[src/rtl/hazard_bubble_ctrl_pkg.sv]
// Shared opcode header for the issue stage: RV32I opcodes, the NOP encoding,
// the scoreboard entry type and operand-usage decode helpers.
package hazard_bubble_ctrl_pkg;

    localparam logic [6:0] OPC_LOAD   = 7'b000_0011;
    localparam logic [6:0] OPC_STORE  = 7'b010_0011;
    localparam logic [6:0] OPC_BRANCH = 7'b110_0011;
    localparam logic [6:0] OPC_JALR   = 7'b110_0111;
    localparam logic [6:0] OPC_JAL    = 7'b110_1111;
    localparam logic [6:0] OPC_OP     = 7'b011_0011;
    localparam logic [6:0] OPC_LUI    = 7'b011_0111;
    localparam logic [6:0] OPC_AUIPC  = 7'b001_0111;

    // addi x0, x0, 0
    localparam logic [31:0] INST_NOP = 32'h0000_0013;

    typedef struct packed {
        logic       v;
        logic [4:0] rd;
        logic       is_load;
    } sb_entry_t;

    function automatic logic writes_rd(input logic [6:0] opc);
        return !(opc == OPC_BRANCH || opc == OPC_STORE);
    endfunction

    function automatic logic uses_rs1(input logic [6:0] opc);
        return !(opc == OPC_LUI || opc == OPC_AUIPC || opc == OPC_JAL);
    endfunction

    function automatic logic uses_rs2(input logic [6:0] opc);
        return opc == OPC_OP || opc == OPC_BRANCH || opc == OPC_STORE;
    endfunction

endpackage

[src/rtl/hazard_scoreboard.sv]
// Destination-register history of the last DEPTH issue slots (entry 0 youngest),
// with the JALR rs1 any-match and the entry-0 load-use compare.
module hazard_scoreboard
    import hazard_bubble_ctrl_pkg::*;
#(
    parameter int unsigned DEPTH = 2
) (
    input  logic      clk,
    input  logic      rst,
    input  logic      shift_en,
    input  sb_entry_t new_entry,
    input  logic [4:0] rs1,
    input  logic [4:0] rs2,
    input  logic      use_rs1,
    input  logic      use_rs2,
    output logic      rs1_match,
    output logic      load_use
);

    sb_entry_t sb_q [DEPTH];

    always_ff @(posedge clk) begin
        if (rst) begin
            for (int i = 0; i < DEPTH; i++) begin
                sb_q[i] <= '0;
            end
        end else if (shift_en) begin
            sb_q[0] <= new_entry;
            for (int i = 1; i < DEPTH; i++) begin
                sb_q[i] <= sb_q[i-1];
            end
        end
    end

    always_comb begin
        rs1_match = 1'b0;
        for (int i = 0; i < DEPTH; i++) begin
            if (sb_q[i].v && sb_q[i].rd == rs1) begin
                rs1_match = 1'b1;
            end
        end
        if (rs1 == 5'd0) begin
            rs1_match = 1'b0;
        end
    end

    always_comb begin
        load_use = 1'b0;
        if (sb_q[0].v && sb_q[0].is_load) begin
            if (use_rs1 && rs1 != 5'd0 && sb_q[0].rd == rs1) begin
                load_use = 1'b1;
            end
            if (use_rs2 && rs2 != 5'd0 && sb_q[0].rd == rs2) begin
                load_use = 1'b1;
            end
        end
    end

endmodule

[src/rtl/hazard_bubble_ctrl.sv]
// Issue-stage bubble controller: picks the fetched instruction or a NOP each cycle
// from stall, control-flow penalty and scoreboard hazards, and counts bubbles.
module hazard_bubble_ctrl
    import hazard_bubble_ctrl_pkg::*;
#(
    parameter int unsigned DEPTH          = 2,
    parameter int unsigned BRANCH_PENALTY = 1,
    parameter int unsigned JUMP_PENALTY   = 0,
    parameter int unsigned CNT_W          = 16
) (
    input  logic             clk,
    input  logic             rst,
    input  logic [31:0]      icache_dout,
    input  logic             stall,
    output logic             nop_sel,
    output logic             hold_pc,
    output logic [31:0]      issued_inst,
    output logic [CNT_W-1:0] bubble_count
);

    logic [6:0] opcode;
    logic [4:0] rd, rs1, rs2;
    logic       is_branch, is_jump, is_jalr;
    logic       rs1_match, load_use;
    logic [2:0] pc_cnt_q, pc_cnt_d;
    sb_entry_t  new_entry;

    assign opcode    = icache_dout[6:0];
    assign rd        = icache_dout[11:7];
    assign rs1       = icache_dout[19:15];
    assign rs2       = icache_dout[24:20];
    assign is_branch = opcode == OPC_BRANCH;
    assign is_jalr   = opcode == OPC_JALR;
    assign is_jump   = is_jalr || opcode == OPC_JAL;

    always_comb begin
        nop_sel = 1'b0;
        hold_pc = 1'b0;
        if (stall) begin
            nop_sel = 1'b1;
            hold_pc = 1'b1;
        end else if (pc_cnt_q != 3'd0) begin
            nop_sel = 1'b1;
        end else if (is_jalr && rs1_match) begin
            nop_sel = 1'b1;
            hold_pc = 1'b1;
        end else if (load_use) begin
            nop_sel = 1'b1;
            hold_pc = 1'b1;
        end
    end

    assign issued_inst = nop_sel ? INST_NOP : icache_dout;

    // Bubbles enter the scoreboard as invalid so a retried JALR drains out.
    always_comb begin
        new_entry.v       = writes_rd(opcode) && !nop_sel && rd != 5'd0;
        new_entry.rd      = rd;
        new_entry.is_load = opcode == OPC_LOAD;
    end

    hazard_scoreboard #(
        .DEPTH (DEPTH)
    ) u_scoreboard (
        .clk       (clk),
        .rst       (rst),
        .shift_en  (!stall),
        .new_entry (new_entry),
        .rs1       (rs1),
        .rs2       (rs2),
        .use_rs1   (uses_rs1(opcode)),
        .use_rs2   (uses_rs2(opcode)),
        .rs1_match (rs1_match),
        .load_use  (load_use)
    );

    always_comb begin
        pc_cnt_d = pc_cnt_q;
        if (!stall) begin
            if (!nop_sel && is_branch) begin
                pc_cnt_d = 3'(BRANCH_PENALTY);
            end else if (!nop_sel && is_jump) begin
                pc_cnt_d = 3'(JUMP_PENALTY);
            end else if (pc_cnt_q != 3'd0) begin
                pc_cnt_d = pc_cnt_q - 3'd1;
            end
        end
    end

    always_ff @(posedge clk) begin
        if (rst) begin
            pc_cnt_q     <= 3'd0;
            bubble_count <= '0;
        end else begin
            pc_cnt_q <= pc_cnt_d;
            if (!stall && nop_sel && bubble_count != '1) begin
                bubble_count <= bubble_count + CNT_W'(1);
            end
        end
    end

endmodule

[config.mk]
export PLATFORM = ihp-sg13g2
export DESIGN_NAME = hazard_bubble_ctrl
export DESIGN_NICKNAME = d
export VERILOG_FILES = /design/src/rtl/hazard_bubble_ctrl_pkg.sv /design/src/rtl/hazard_scoreboard.sv /design/src/rtl/hazard_bubble_ctrl.sv
export SDC_FILE = /design/constraint.sdc
export NUM_CORES = 1
export LEC_CHECK = 0
export ABC_AREA = 1
export BUFFER_PORTS_ARGS = -buffer_cell sg13g2_buf_2
export CORE_AREA = 25 25 95 133
export DETAILED_ROUTE_END_ITERATION = 7
export DIE_AREA = 0 0 120 158
export GPL_TIMING_DRIVEN = 0
export PLACE_DENSITY = 0.86
export REMOVE_ABC_BUFFERS = 1
export SETUP_SLACK_MARGIN = 0.15
export SLEW_MARGIN = 40
export SYNTH_ARGS = -nofsm -noshare
export SYNTH_HDL_FRONTEND = slang
export SYNTH_SLANG_ARGS = --single-unit
[constraint.sdc]
create_clock -name clk -period 3.8 [get_ports clk]
set_input_delay 0.38 -clock clk [delete_from_list [all_inputs] [get_ports clk]]
set_output_delay 0.38 -clock clk [all_outputs]
set_load 0.02 [all_outputs]
## Word level (Yosys, flattened, before mapping)

Memory sizes are Yosys's and may differ from the RTL's.
Cells that the tools add are included.

| word-level totals | value |
|---|---|
| memories | 1 |
| output and inout bits | 50 |
| bits in writable memories | 14 |
| register bits after elaboration | 19 |
| bits in read-only memories | 0 |
| bits in latches | 0 |

Memories:

| memory | words | bits a word | read ports | clocked after memory_dff | wr ports | RTL line | text |
|---|---|---|---|---|---|---|---|
| u_scoreboard.sb_q | 2 | 7 | 2 | 0 | 2 | hazard_scoreboard.sv:20 | `sb_entry_t sb_q [DEPTH];` |

| operators by class | value |
|---|---|
| shifts and indexed selects | 0 |
| mux-type cells | 23 |
| bitwise gates (word level) | 3 |
| reductions and logical operators | 31 |
| $mul | 0 |
| add/sub/neg operators | 2 |
| equality and inequality tests | 12 |
| magnitude comparators | 0 |
| div/mod/pow operators | 0 |

Operator list:

| cell | count |
|---|---|
| 2-to-1 mux 32 bit | 1 |
| == test 7 x 6 -> 1 bit, second input constant | 3 |
| == test 7 bit, second input constant | 3 |
| 2-to-1 mux 1 bit | 17 |
| adder 16 x 1 -> 16 bit, second input constant | 1 |
| inequality test 16 bit, second input constant | 1 |
| == test 5 bit | 3 |
| nonzero test 5 bit | 3 |
| logical AND 1 bit | 14 |
| 2-to-1 mux 7 bit | 2 |
| 2-to-1 mux 3 bit | 3 |
| == test 7 x 2 -> 1 bit, second input constant | 1 |
| == test 7 x 5 -> 1 bit, second input constant | 1 |
| logical OR 1 bit | 6 |
| nonzero test 3 bit | 2 |
| zero test 5 bit | 1 |
| zero test 1 bit | 4 |
| subtractor 3 x 1 -> 3 bit, second input constant | 1 |
| bitwise OR 1 bit | 2 |
| AND reduction 2 bit | 1 |
| inverter 1 bit | 1 |

## Longest topological paths before layout

Gate-level depths: netlist of the first run.

| depth | value |
|---|---|
| depth after elaboration | 17 |
| gate-level depth with buffers | 14 |
| gate-level depth less buffers | 14 |

## Hierarchy

Synthesis of the first run repeated with hierarchy kept, for this count alone.

| second synthesis, totals | value |
|---|---|
| cell total of the unflattened synthesis | 319 |
| area total of the unflattened synthesis | 3,937.2 um2 |

By module, submodules not included:

| module | times used | cells an instance | area each (um2) | seq. area each (um2) |
|---|---|---|---|---|
| hazard_bubble_ctrl | 1 | 201 | 2,463.9 | 930.8 |
| hazard_scoreboard | 1 | 118 | 1,473.3 | 636.9 |

## Worst setup path after synthesis of the first run

OpenSTA, ideal clock, no wires.

| path | value |
|---|---|
| kind | input to output |
| start | in icache_dout[4] |
| end | out issued_inst[11] |
| cell stages on the path | 10 |
| arrival time | 1,435 ps |
| slack | 1,985 ps |
| data required time | 3,420 ps |
| cells stage by stage | inv_1 -> nand3_1 -> nor3_1 -> nor2_1 -> nand2_1 -> a21oi_1 -> nor3_2 -> inv_1 -> buf_1 -> nor2_1 |

| on the way | value |
|---|---|
| word-level cells in the longest chain between the ends | 14 |
| elaborated cells on any way between the ends | 25 |
| those cells by class | eq/ne (7); mux (8); reduce/logical (10) |

RTL lines:

| what | RTL line | text |
|---|---|---|
| from (decl) | hazard_bubble_ctrl.sv:13 | `input logic [31:0] icache_dout,` |
| == test 7 x 6 -> 1 bit or == test 7 x 5 -> 1 bit (tied branches) | hazard_bubble_ctrl_pkg.sv:28 | `return !(opc == OPC_LUI \|\| opc == OPC_AUIPC \|\| opc == OPC_JAL);` |
| logical OR 1 bit (2 in a row) | hazard_bubble_ctrl_pkg.sv:28 |  |
| zero test 1 bit | hazard_bubble_ctrl_pkg.sv:28 |  |
| logical AND 1 bit (2 in a row) | hazard_scoreboard.sv:50 | `if (use_rs1 && rs1 != 5'd0 && sb_q[0].rd == rs1) begin` |
| 2-to-1 mux 1 bit | hazard_scoreboard.sv:50 |  |
| 2-to-1 mux 1 bit | hazard_scoreboard.sv:53 | `if (use_rs2 && rs2 != 5'd0 && sb_q[0].rd == rs2) begin` |
| 2-to-1 mux 1 bit | hazard_scoreboard.sv:49 | `if (sb_q[0].v && sb_q[0].is_load) begin` |
| 2-to-1 mux 1 bit | hazard_bubble_ctrl.sv:47 | `end else if (load_use) begin` |
| 2-to-1 mux 1 bit * | hazard_bubble_ctrl.sv:44 | `end else if (is_jalr && rs1_match) begin` |
| 2-to-1 mux 1 bit * | hazard_bubble_ctrl.sv:42 | `end else if (pc_cnt_q != 3'd0) begin` |
| 2-to-1 mux 1 bit * | hazard_bubble_ctrl.sv:39 | `if (stall) begin` |
| net nop_sel | hazard_bubble_ctrl.sv:15 | `output logic nop_sel,` |
| 2-to-1 mux 32 bit * | hazard_bubble_ctrl.sv:53 | `assign issued_inst = nop_sel ? INST_NOP : icache_dout;` |
| to (decl) | hazard_bubble_ctrl.sv:17 | `output logic [31:0] issued_inst,` |

Mark *: on every way through the listed nets, which the timed path passes. The rest lies on a longest branch.

## Worst setup path in the final report of the first run

| path | value |
|---|---|
| start | in icache_dout[0] |
| end | out issued_inst[12] |

| on the way | value |
|---|---|
| word-level cells in the longest chain between the ends | 14 |
| elaborated cells on any way between the ends | 25 |
| those cells by class | eq/ne (7); mux (8); reduce/logical (10) |

RTL lines:

| what | RTL line |
|---|---|
| == test 7 x 6 -> 1 bit or == test 7 x 5 -> 1 bit (tied branches) | hazard_bubble_ctrl_pkg.sv:28 |
| logical OR 1 bit (2 in a row) | hazard_bubble_ctrl_pkg.sv:28 |
| zero test 1 bit | hazard_bubble_ctrl_pkg.sv:28 |
| logical AND 1 bit (2 in a row) | hazard_scoreboard.sv:50 |
| 2-to-1 mux 1 bit | hazard_scoreboard.sv:50 |
| 2-to-1 mux 1 bit | hazard_scoreboard.sv:53 |
| 2-to-1 mux 1 bit | hazard_scoreboard.sv:49 |
| 2-to-1 mux 1 bit | hazard_bubble_ctrl.sv:47 |
| 2-to-1 mux 1 bit * | hazard_bubble_ctrl.sv:44 |
| 2-to-1 mux 1 bit * | hazard_bubble_ctrl.sv:42 |
| 2-to-1 mux 1 bit * | hazard_bubble_ctrl.sv:39 |
| 2-to-1 mux 32 bit * | hazard_bubble_ctrl.sv:53 |

Mark *: on every way between the ends. The rest lies on a longest branch, timed or not.

==> metrics.md, run 1 <==
| Metric | Value |
|---|---|
| Status | `complete, no violations` |
| Peak supply drop | `4520 uV` |
| Total die area | `18,960 sq um` |
| Number of cells produced by synthesis | `311` |
| Max-slew violations | `0` |
| Total number of clock tree sinks | `32` |
| Number of buffers inserted by hold repair at cts | `0` |
| Avg Cell Area, Syn | `12.83 sq um` |
| Max-Cap Viols | `0` |
| Via count of the routed design | `2,229` |
| Count of distinct cell types in the synthesized netlist | `23` |
| Global-route usage over all layers | `7.089%` |
| Count of yosys warnings during synthesis | `1` |
| Std-Cell Rows | `28` |
| Final setup margin | `1.351 ns` |
| Buffers & Inverters on Critical Path | `7` |
| Metal2 routed wirelength after detailed routing | `4.975 mm` |
| Detailed placement HPWL | `7.900 mm` |
| Largest area contributor in the synthesized netlist | `dfrbpq_1` |
| Area fraction in compound gates after synthesis | `~6.6%` |
| Ratio of final minimum period to clock period | `64.45%` |
| Total instance count after detailed placement | `434` |
| Die height | `158 um` |
| Number of cells upsized or downsized after cts | `0` |
| Pin count of the biggest net entering global routing | `9` |
| Number of max-fanout violations in the final report | `0` |
| Xor and xnor area share after synthesis | `8.004%` |
| Aggregate negative setup slack | `0 ns` |
| Type of destination of the critical path | `primary output` |
| Endpoints failing setup | `0` |
| Highest achievable clock rate | `408.3 MHz` |
| Cell with the most instances on the worst path | `buf_1` |
| Drt first-iter violations | `197` |
| Critical path launch point | `icache_dout[0]` |
| Wire length of the first global-routing pass | `14.54 mm` |
| Critical path data arrival time | `2.07 ns` |
| Overall overflow remaining after global route | `0` |
| Post-detailed-routing wire length | `roughly 9.4 mm` |
| N_taps | `0` |
| Peak fanout along the critical path | `8` |
| Vias in the first global route | `2,269` |
| Proportion of synthesized area in mux cells | `0%` |
| Number of inserted filler cells in the final layout | `roughly 380` |
| Worst hold-check path type | `flop to flop` |
| Fin cells | `443` |
| Clk root buf | `buf_4` |
| Standard cell core area | `7316 sq um` |
| Clock tree from TritonCTS | `done` |
| Top cell family by delay on the critical path | `buffers and inverters` |
| Worst EP required | `around 3.4 ns` |
| Initial antenna violation count | `0` |
| Wire length on Metal4 | `313 um` |
| Critical setup path kind | `input pin to primary output` |
| Final #Nets | `480` |
| Worst stage delay on the critical path | `roughly 0.20 ns` |
| Setup repair after global routing missed its margin | `false` |
| Clock latency at the later pin of the worst-skew pair | `0.22 ns` |
| Total standard cell area after synthesis | `3990 sq um` |
| WL/cell | `between 20 and 25 um` |
| Number of buffers between clock root and the deepest sink | `2` |
| Proportion of netlist area held by the largest area contributor | `just under 40%` |
| Cell count of the worst hold path | `2` |
| Layout Area Growth over Synthesis | `28.88%` |
| Final critical-path required period | `2.449 ns` |
| Number of antenna-violating nets in the routed design | `0` |
| Slew margin rel. | `89.43%` |
| Wire length on Metal3 | `4.046 mm` |
| Detail-routed via count per cell | `a little over 5` |
| DR DRC count | `0` |
| Number of buffers added by the clock tree synthesis step | `9` |
| Largest family of logic cells by synthesized area | `simple AND/OR/NAND/NOR gates` |
| Length of the first detailed-routing pass in iterations | `4` |
| Routability Congestion | `~0.58` |
| Worst r2r src | `bubble_count[1]` |
| Share of synthesized cell area in and, or, nand and nor gates | `37.56%` |
| Logic depth of the worst setup path including buffers | `15` |
| Flop2flop setup slack | `roughly 1.4 ns` |
| Top-level I/O count | `85` |
| Number of port buffers | `84` |
| Setup slack at placement | `around 1.2 ns` |
| Most common cell after layout, fill and taps aside | `buf_2` |
| Sequence of cells on the critical path | `buf_2 -> nand2_1 -> nor3_1 -> nand2_1 -> nor2_1 -> nand3_1 -> a21oi_1 -> nor3_2 -> buf_1 -> inv_1 -> buf_1 -> buf_1 -> buf_1 -> nor2b_1 -> buf_2` |
| Slew at the pin with the worst max-slew slack | `approximately 0.27 ns` |
| Seq cells post-synth | `32` |
| Pleak | `160.6 nW` |
| Launching element type of the critical path | `input pin` |
| Power density cells | `160.0 nW/um^2` |
| Ant diodes | `0` |
| Maximum clock skew at final layout | `0.003828 ns` |
| Clock-pin slew on the worst setup and hold paths | `0.04 ns` |
| Top cells by area in the synthesized netlist | `dfrbpq_1, nand2_1, nor2_1` |
| H-tree levels | `3` |
| Hold violation count in the final report | `0` |
| Sequential area share after synthesis | `39.29%` |
| Max stage delay cell, worst path | `nor3_1` |
| Initial cell density of the core | `54.54%` |
| Timing endpoint of the critical path | `issued_inst[12]` |
| Most instantiated flip-flop cell in the synthesis netlist | `dfrbpq_1` |
| Die Width | `120 um` |
| Endpoint of the worst-slack reg-to-reg timing path | `bubble_count[4]` |
| Worst r2r path cells | `13` |
| Post-CTS setup buffer count | `0` |
| Most used cells in the layout excluding fill and tap cells | `buf_2, nand2_1, inv_1` |
| Share of final-layout standard cells stronger than drive strength 1 | `approximately 25%` |
==> stage by stage <==
step	power [mW]	util (%)	cell area, sq um	hold WS, ns
2_1_floorplan	0.5926	-	4119	0.2531
3_3_place_gp	0.6564	66.72	4881	0.2659
3_5_place_dp	0.6682	68.50	5011	0.2743
4_1_cts	0.8279	70.29	5142	0.2848
5_1_grt	0.8614	70.29	5142	0.2810
6_report	0.8227	70.29	5142	0.2845
==> state kept, by name, indices dropped and copies added (netlist names) <==
name               count
bubble_count          16
u_scoreboard.sb_q     13
pc_cnt_q               3
==> metal layers <==
metal | track usage (%) | vias up | part of all wire (%)
Metal1 | - | 1237 | -
Metal2 | 18.58 | 942 | 53
Metal3 | 10.62 | 47 | 43
Metal4 | 0.1527 | 3 | 3.3
Metal5 | 0 | - | 0.21
==> cell usage after synthesis, types with 2 or more instances <==
| master | count |
|---|---|
| dfrbpq_1 | 32 |
| nand4_1 | 5 |
| nand2_1 | 54 |
| nor2b_1 | 21 |
| and3_1 | 2 |
| nor3_2 | 4 |
| nor3_1 | 10 |
| buf_1 | 8 |
| nand3_1 | 26 |
| inv_1 | 39 |
| o21ai_1 | 17 |
| nand2b_1 | 5 |
| a21oi_1 | 12 |
| nor2_1 | 37 |
| nor2_2 | 10 |
| xnor2_1 | 18 |
| xor2_1 | 4 |
| nand2_2 | 2 |
==> cell families (layout without fill, tap and decap cells) <==
group	after synthesis	in the layout
AO/OA/AOI/OAI	29	29
XOR/XNOR	22	22
buffers and inverters	51	152
flip-flops	32	32
other	1	32
AND/OR/NAND/NOR	176	176
==> power by group <==
part           internal [mW]  switching (mW)
Sequential             0.478          0.0128
Combinational         0.0683           0.104
Clock                 0.0863          0.0724
Total                  0.633           0.190
==> how the worst min path moves through the flow <==
stage	startpoint	endpoint	slack [ns]
2_1_floorplan	pc_cnt_q[2]	pc_cnt_q[2]	0.25
3_3_place_gp	pc_cnt_q[2]	pc_cnt_q[2]	0.27
3_5_place_dp	pc_cnt_q[2]	pc_cnt_q[2]	0.27
4_1_cts	pc_cnt_q[2]	pc_cnt_q[2]	0.28
5_1_grt	rst	bubble_count[13]	0.28
6_report	pc_cnt_q[2]	pc_cnt_q[2]	0.28
==> worst reg2reg max path, delay by kind of cell, from the launching register on <==
family	cells	stage delay, ns
AND/OR/NAND/NOR	10	1.63
buffers and inverters	3	0.42
flip-flops	1	0.25
==> cell type report <==
cell class	count	area (sq um)	area share, %
Clock buffer	9	130.6	2.541
Tie cell	32	232.2	4.517
Sequential cell	32	1568	30.49
Inverter	41	237.7	4.622
Timing Repair Buffer	102	892.7	17.36
Multi-Input combinational cell	227	2081	40.47
No activity file was read; power rests on OpenSTA's default activity.
==> run 2: changes to the inputs <==
--- a/config.mk
+++ b/config.mk
@@ -7,11 +7,11 @@
 export LEC_CHECK = 0
 export ABC_AREA = 1
 export BUFFER_PORTS_ARGS = -buffer_cell sg13g2_buf_2
-export CORE_AREA = 25 25 95 133
+export CORE_AREA = 25 25 98 137
 export DETAILED_ROUTE_END_ITERATION = 7
-export DIE_AREA = 0 0 120 158
+export DIE_AREA = 0 0 123 162
 export GPL_TIMING_DRIVEN = 0
-export PLACE_DENSITY = 0.86
+export PLACE_DENSITY = 0.8
 export REMOVE_ABC_BUFFERS = 1
 export SETUP_SLACK_MARGIN = 0.15
 export SLEW_MARGIN = 40
==> constraint.sdc (replaced) <==
create_clock -name clk -period 2.48 [get_ports clk]
set_input_delay 0.248 -clock clk [delete_from_list [all_inputs] [get_ports clk]]
set_output_delay 0.248 -clock clk [all_outputs]
set_load 0.02 [all_outputs]
==> metrics.md, run 2 (synthesis results as in run 1) <==
| Metric | Value |
|---|---|
| Status | `complete, no violations` |
| Number of max-fanout violations in the final report | `0` |
| Endpoints failing setup | `0` |
| Hold violation count in the final report | `0` |
| Post-placement cell area | `5011 sq um` |
| Via count of the routed design | `2,230` |
| Vias in the first global route | `2,258` |
| Wire length on Metal3 | `4.262 mm` |
| Launching element type of the critical path | `input pin` |
| Aggregate negative setup slack | `0 ns` |
| Worst EP required | `2.23 ns` |
| Layout Area Growth over Synthesis | `29.74%` |
| Share of final-layout standard cells stronger than drive strength 1 | `25.50%` |
| Clock tree from TritonCTS | `done` |
| Number of antenna-violating nets in the routed design | `0` |
| Sequential cell area | `about 1600 sq um` |
| Max reg flops | `16` |
| Top routing layer used | `Metal4` |
| Ant diodes | `0` |
| Area of the multi-input gates | `roughly 2100 sq um` |
| Clk root buf | `buf_4` |
| Metal2 routed wirelength after detailed routing | `4.963 mm` |
| N_taps | `0` |
| Post-layout util | `roughly 65%` |
| Initial antenna violation count | `0` |
| Initial cell density of the core | `50.22%` |
| Detailed placement HPWL | `7.750 mm` |
| Top-level I/O count | `85` |
| Die Width | `123 um` |
| Std-Cell Rows | `29` |
| Number of buffers added by the clock tree synthesis step | `9` |
| Length of the first detailed-routing pass in iterations | `4` |
| Total number of clock tree sinks | `32` |
| Number of port buffers | `84` |
| Wire length of the first global-routing pass | `14.34 mm` |
| DR DRC count | `0` |
| Power, Total | `1.269 mW` |
| Pleak | `194.5 nW` |
| Slew at the pin with the worst max-slew slack | `0.2558 ns` |
| Clock latency at the later pin of the worst-skew pair | `roughly 0.22 ns` |
| WL/cell | `21.00 um` |
| Critical setup path kind | `input pin to primary output` |
| Setup repair after global routing missed its margin | `false` |
| Worst hold-check path type | `input pin to flop` |
| Detail-routed via count per cell | `approximately 5` |
| Global-route usage over all layers | `6.469%` |
| H-tree levels | `3` |
| Maximum clock skew at final layout | `roughly 0.0055 ns` |
| Most used cells in the layout excluding fill and tap cells | `buf_2, nand2_1, inv_1` |
| Wire length on Metal4 | `about 160 um` |
| Slew margin rel. | `89.80%` |
| Standard cell core area | `between 7000 and 8000 sq um` |
| Number of buffers between clock root and the deepest sink | `2` |
| Top register by number of flip-flops | `bubble_count` |
| Clock-pin slew on the worst setup and hold paths | `0.04 ns` |
| Post-detailed-routing wire length | `9.385 mm` |
| Largest registers ranked by flip-flop count | `bubble_count: 16 flops, u_scoreboard.sb_q: 13 flops, pc_cnt_q: 3 flops` |
| Highest achievable clock rate | `466.4 MHz` |
| Drt first-iter violations | `167` |
| Setup slack at placement | `between 0.15 and 0.2 ns` |
| Total die area | `19,930 sq um` |
| Die height | `162 um` |
| Number of inserted filler cells in the final layout | `around 450` |
| Peak supply drop | `1620 uV` |
| Ratio of final minimum period to clock period | `86.46%` |
| Non-Filler Cell Area, Final | `a little over 5000 sq um` |
| Power density cells | `245.1 nW/um^2` |
| Critical path data arrival time | `1.90 ns` |
| Final setup margin | `0.3359 ns` |
| Pin count of the biggest net entering global routing | `9` |
| Final critical-path required period | `around 2.1 ns` |
| Routability Congestion | `0.5644` |
| Peak fanout along the critical path | `8` |
| Max-Cap Viols | `0` |
| Max-slew violations | `0` |
| Type of destination of the critical path | `primary output` |
| Most common cell after layout, fill and taps aside | `buf_2` |
| Final #Nets | `484` |
| Overall overflow remaining after global route | `0` |
==> run 2: cell types whose count changed in the layout (fill, tap and decap cells not counted) <==
cell / previous run / this run
buf_1: 18 / 19
buf_2: 84 / 87
==> run 2: where the power goes <==
part	switching (mW)	total [mW]	internal [mW]
Clock	0.120	0.253	0.133
Combinational	0.159	0.264	0.105
Sequential	0.0187	0.751	0.733
==> run 2: through the flow <==
step / hold slack (ns) / std cells
floorplan: 0.2531 / 332
global placement: 0.2656 / 416
detailed placement: 0.2684 / 434
CTS: 0.1528 / 444
global route: 0.1485 / 447
finish: 0.1614 / 447
==> run 2: critical path: stages <==
cell	delay, ns
buf_2	0.06
nand2_1	0.05
nor3_1	0.21
nand2_1	0.09
nor2_1	0.09
nand3_1	0.10
a21oi_1	0.14
nor3_2	0.07
buf_2	0.12
inv_1	0.04
buf_1	0.12
buf_1	0.18
buf_1	0.19
nor2b_1	0.07
buf_2	0.10
==> run 2: path summary, 6_finish.rpt <==
path	startpoint	endpoint	slack [ns]	cells after the start
worst min register to register	pc_cnt_q[2]	pc_cnt_q[2]	0.28	2
worst min-delay path	rst	pc_cnt_q[0]	0.16	2
worst max-delay path	icache_dout[0]	issued_inst[25]	0.34	15
worst max register to register	bubble_count[1]	bubble_count[4]	0.35	14
==> run 2: layer usage <==
| metal | track usage, % | vias up |
|---|---|---|
| Metal1 | - | 1245 |
| Metal2 | 15.96 | 950 |
| Metal3 | 10.56 | 35 |
| Metal4 | 0 | 0 |
| Metal5 | 0 | - |
==> run 2: final cells by class <==
cell class                 instances  area share, %
multi-input combinational        227          40.20
sequential                        32          30.28
timing repair buffer             106          17.91
inverter                          41          4.592
tie                               32          4.487
clock buffer                       9          2.524
==> run 2: what timing repair did <==
item,in CTS,in global routing
setup buffers,1,3
hold buffers,0,0
pin swaps,2,2
endpoints found under the setup margin,8,27
gates resized for setup,0,2
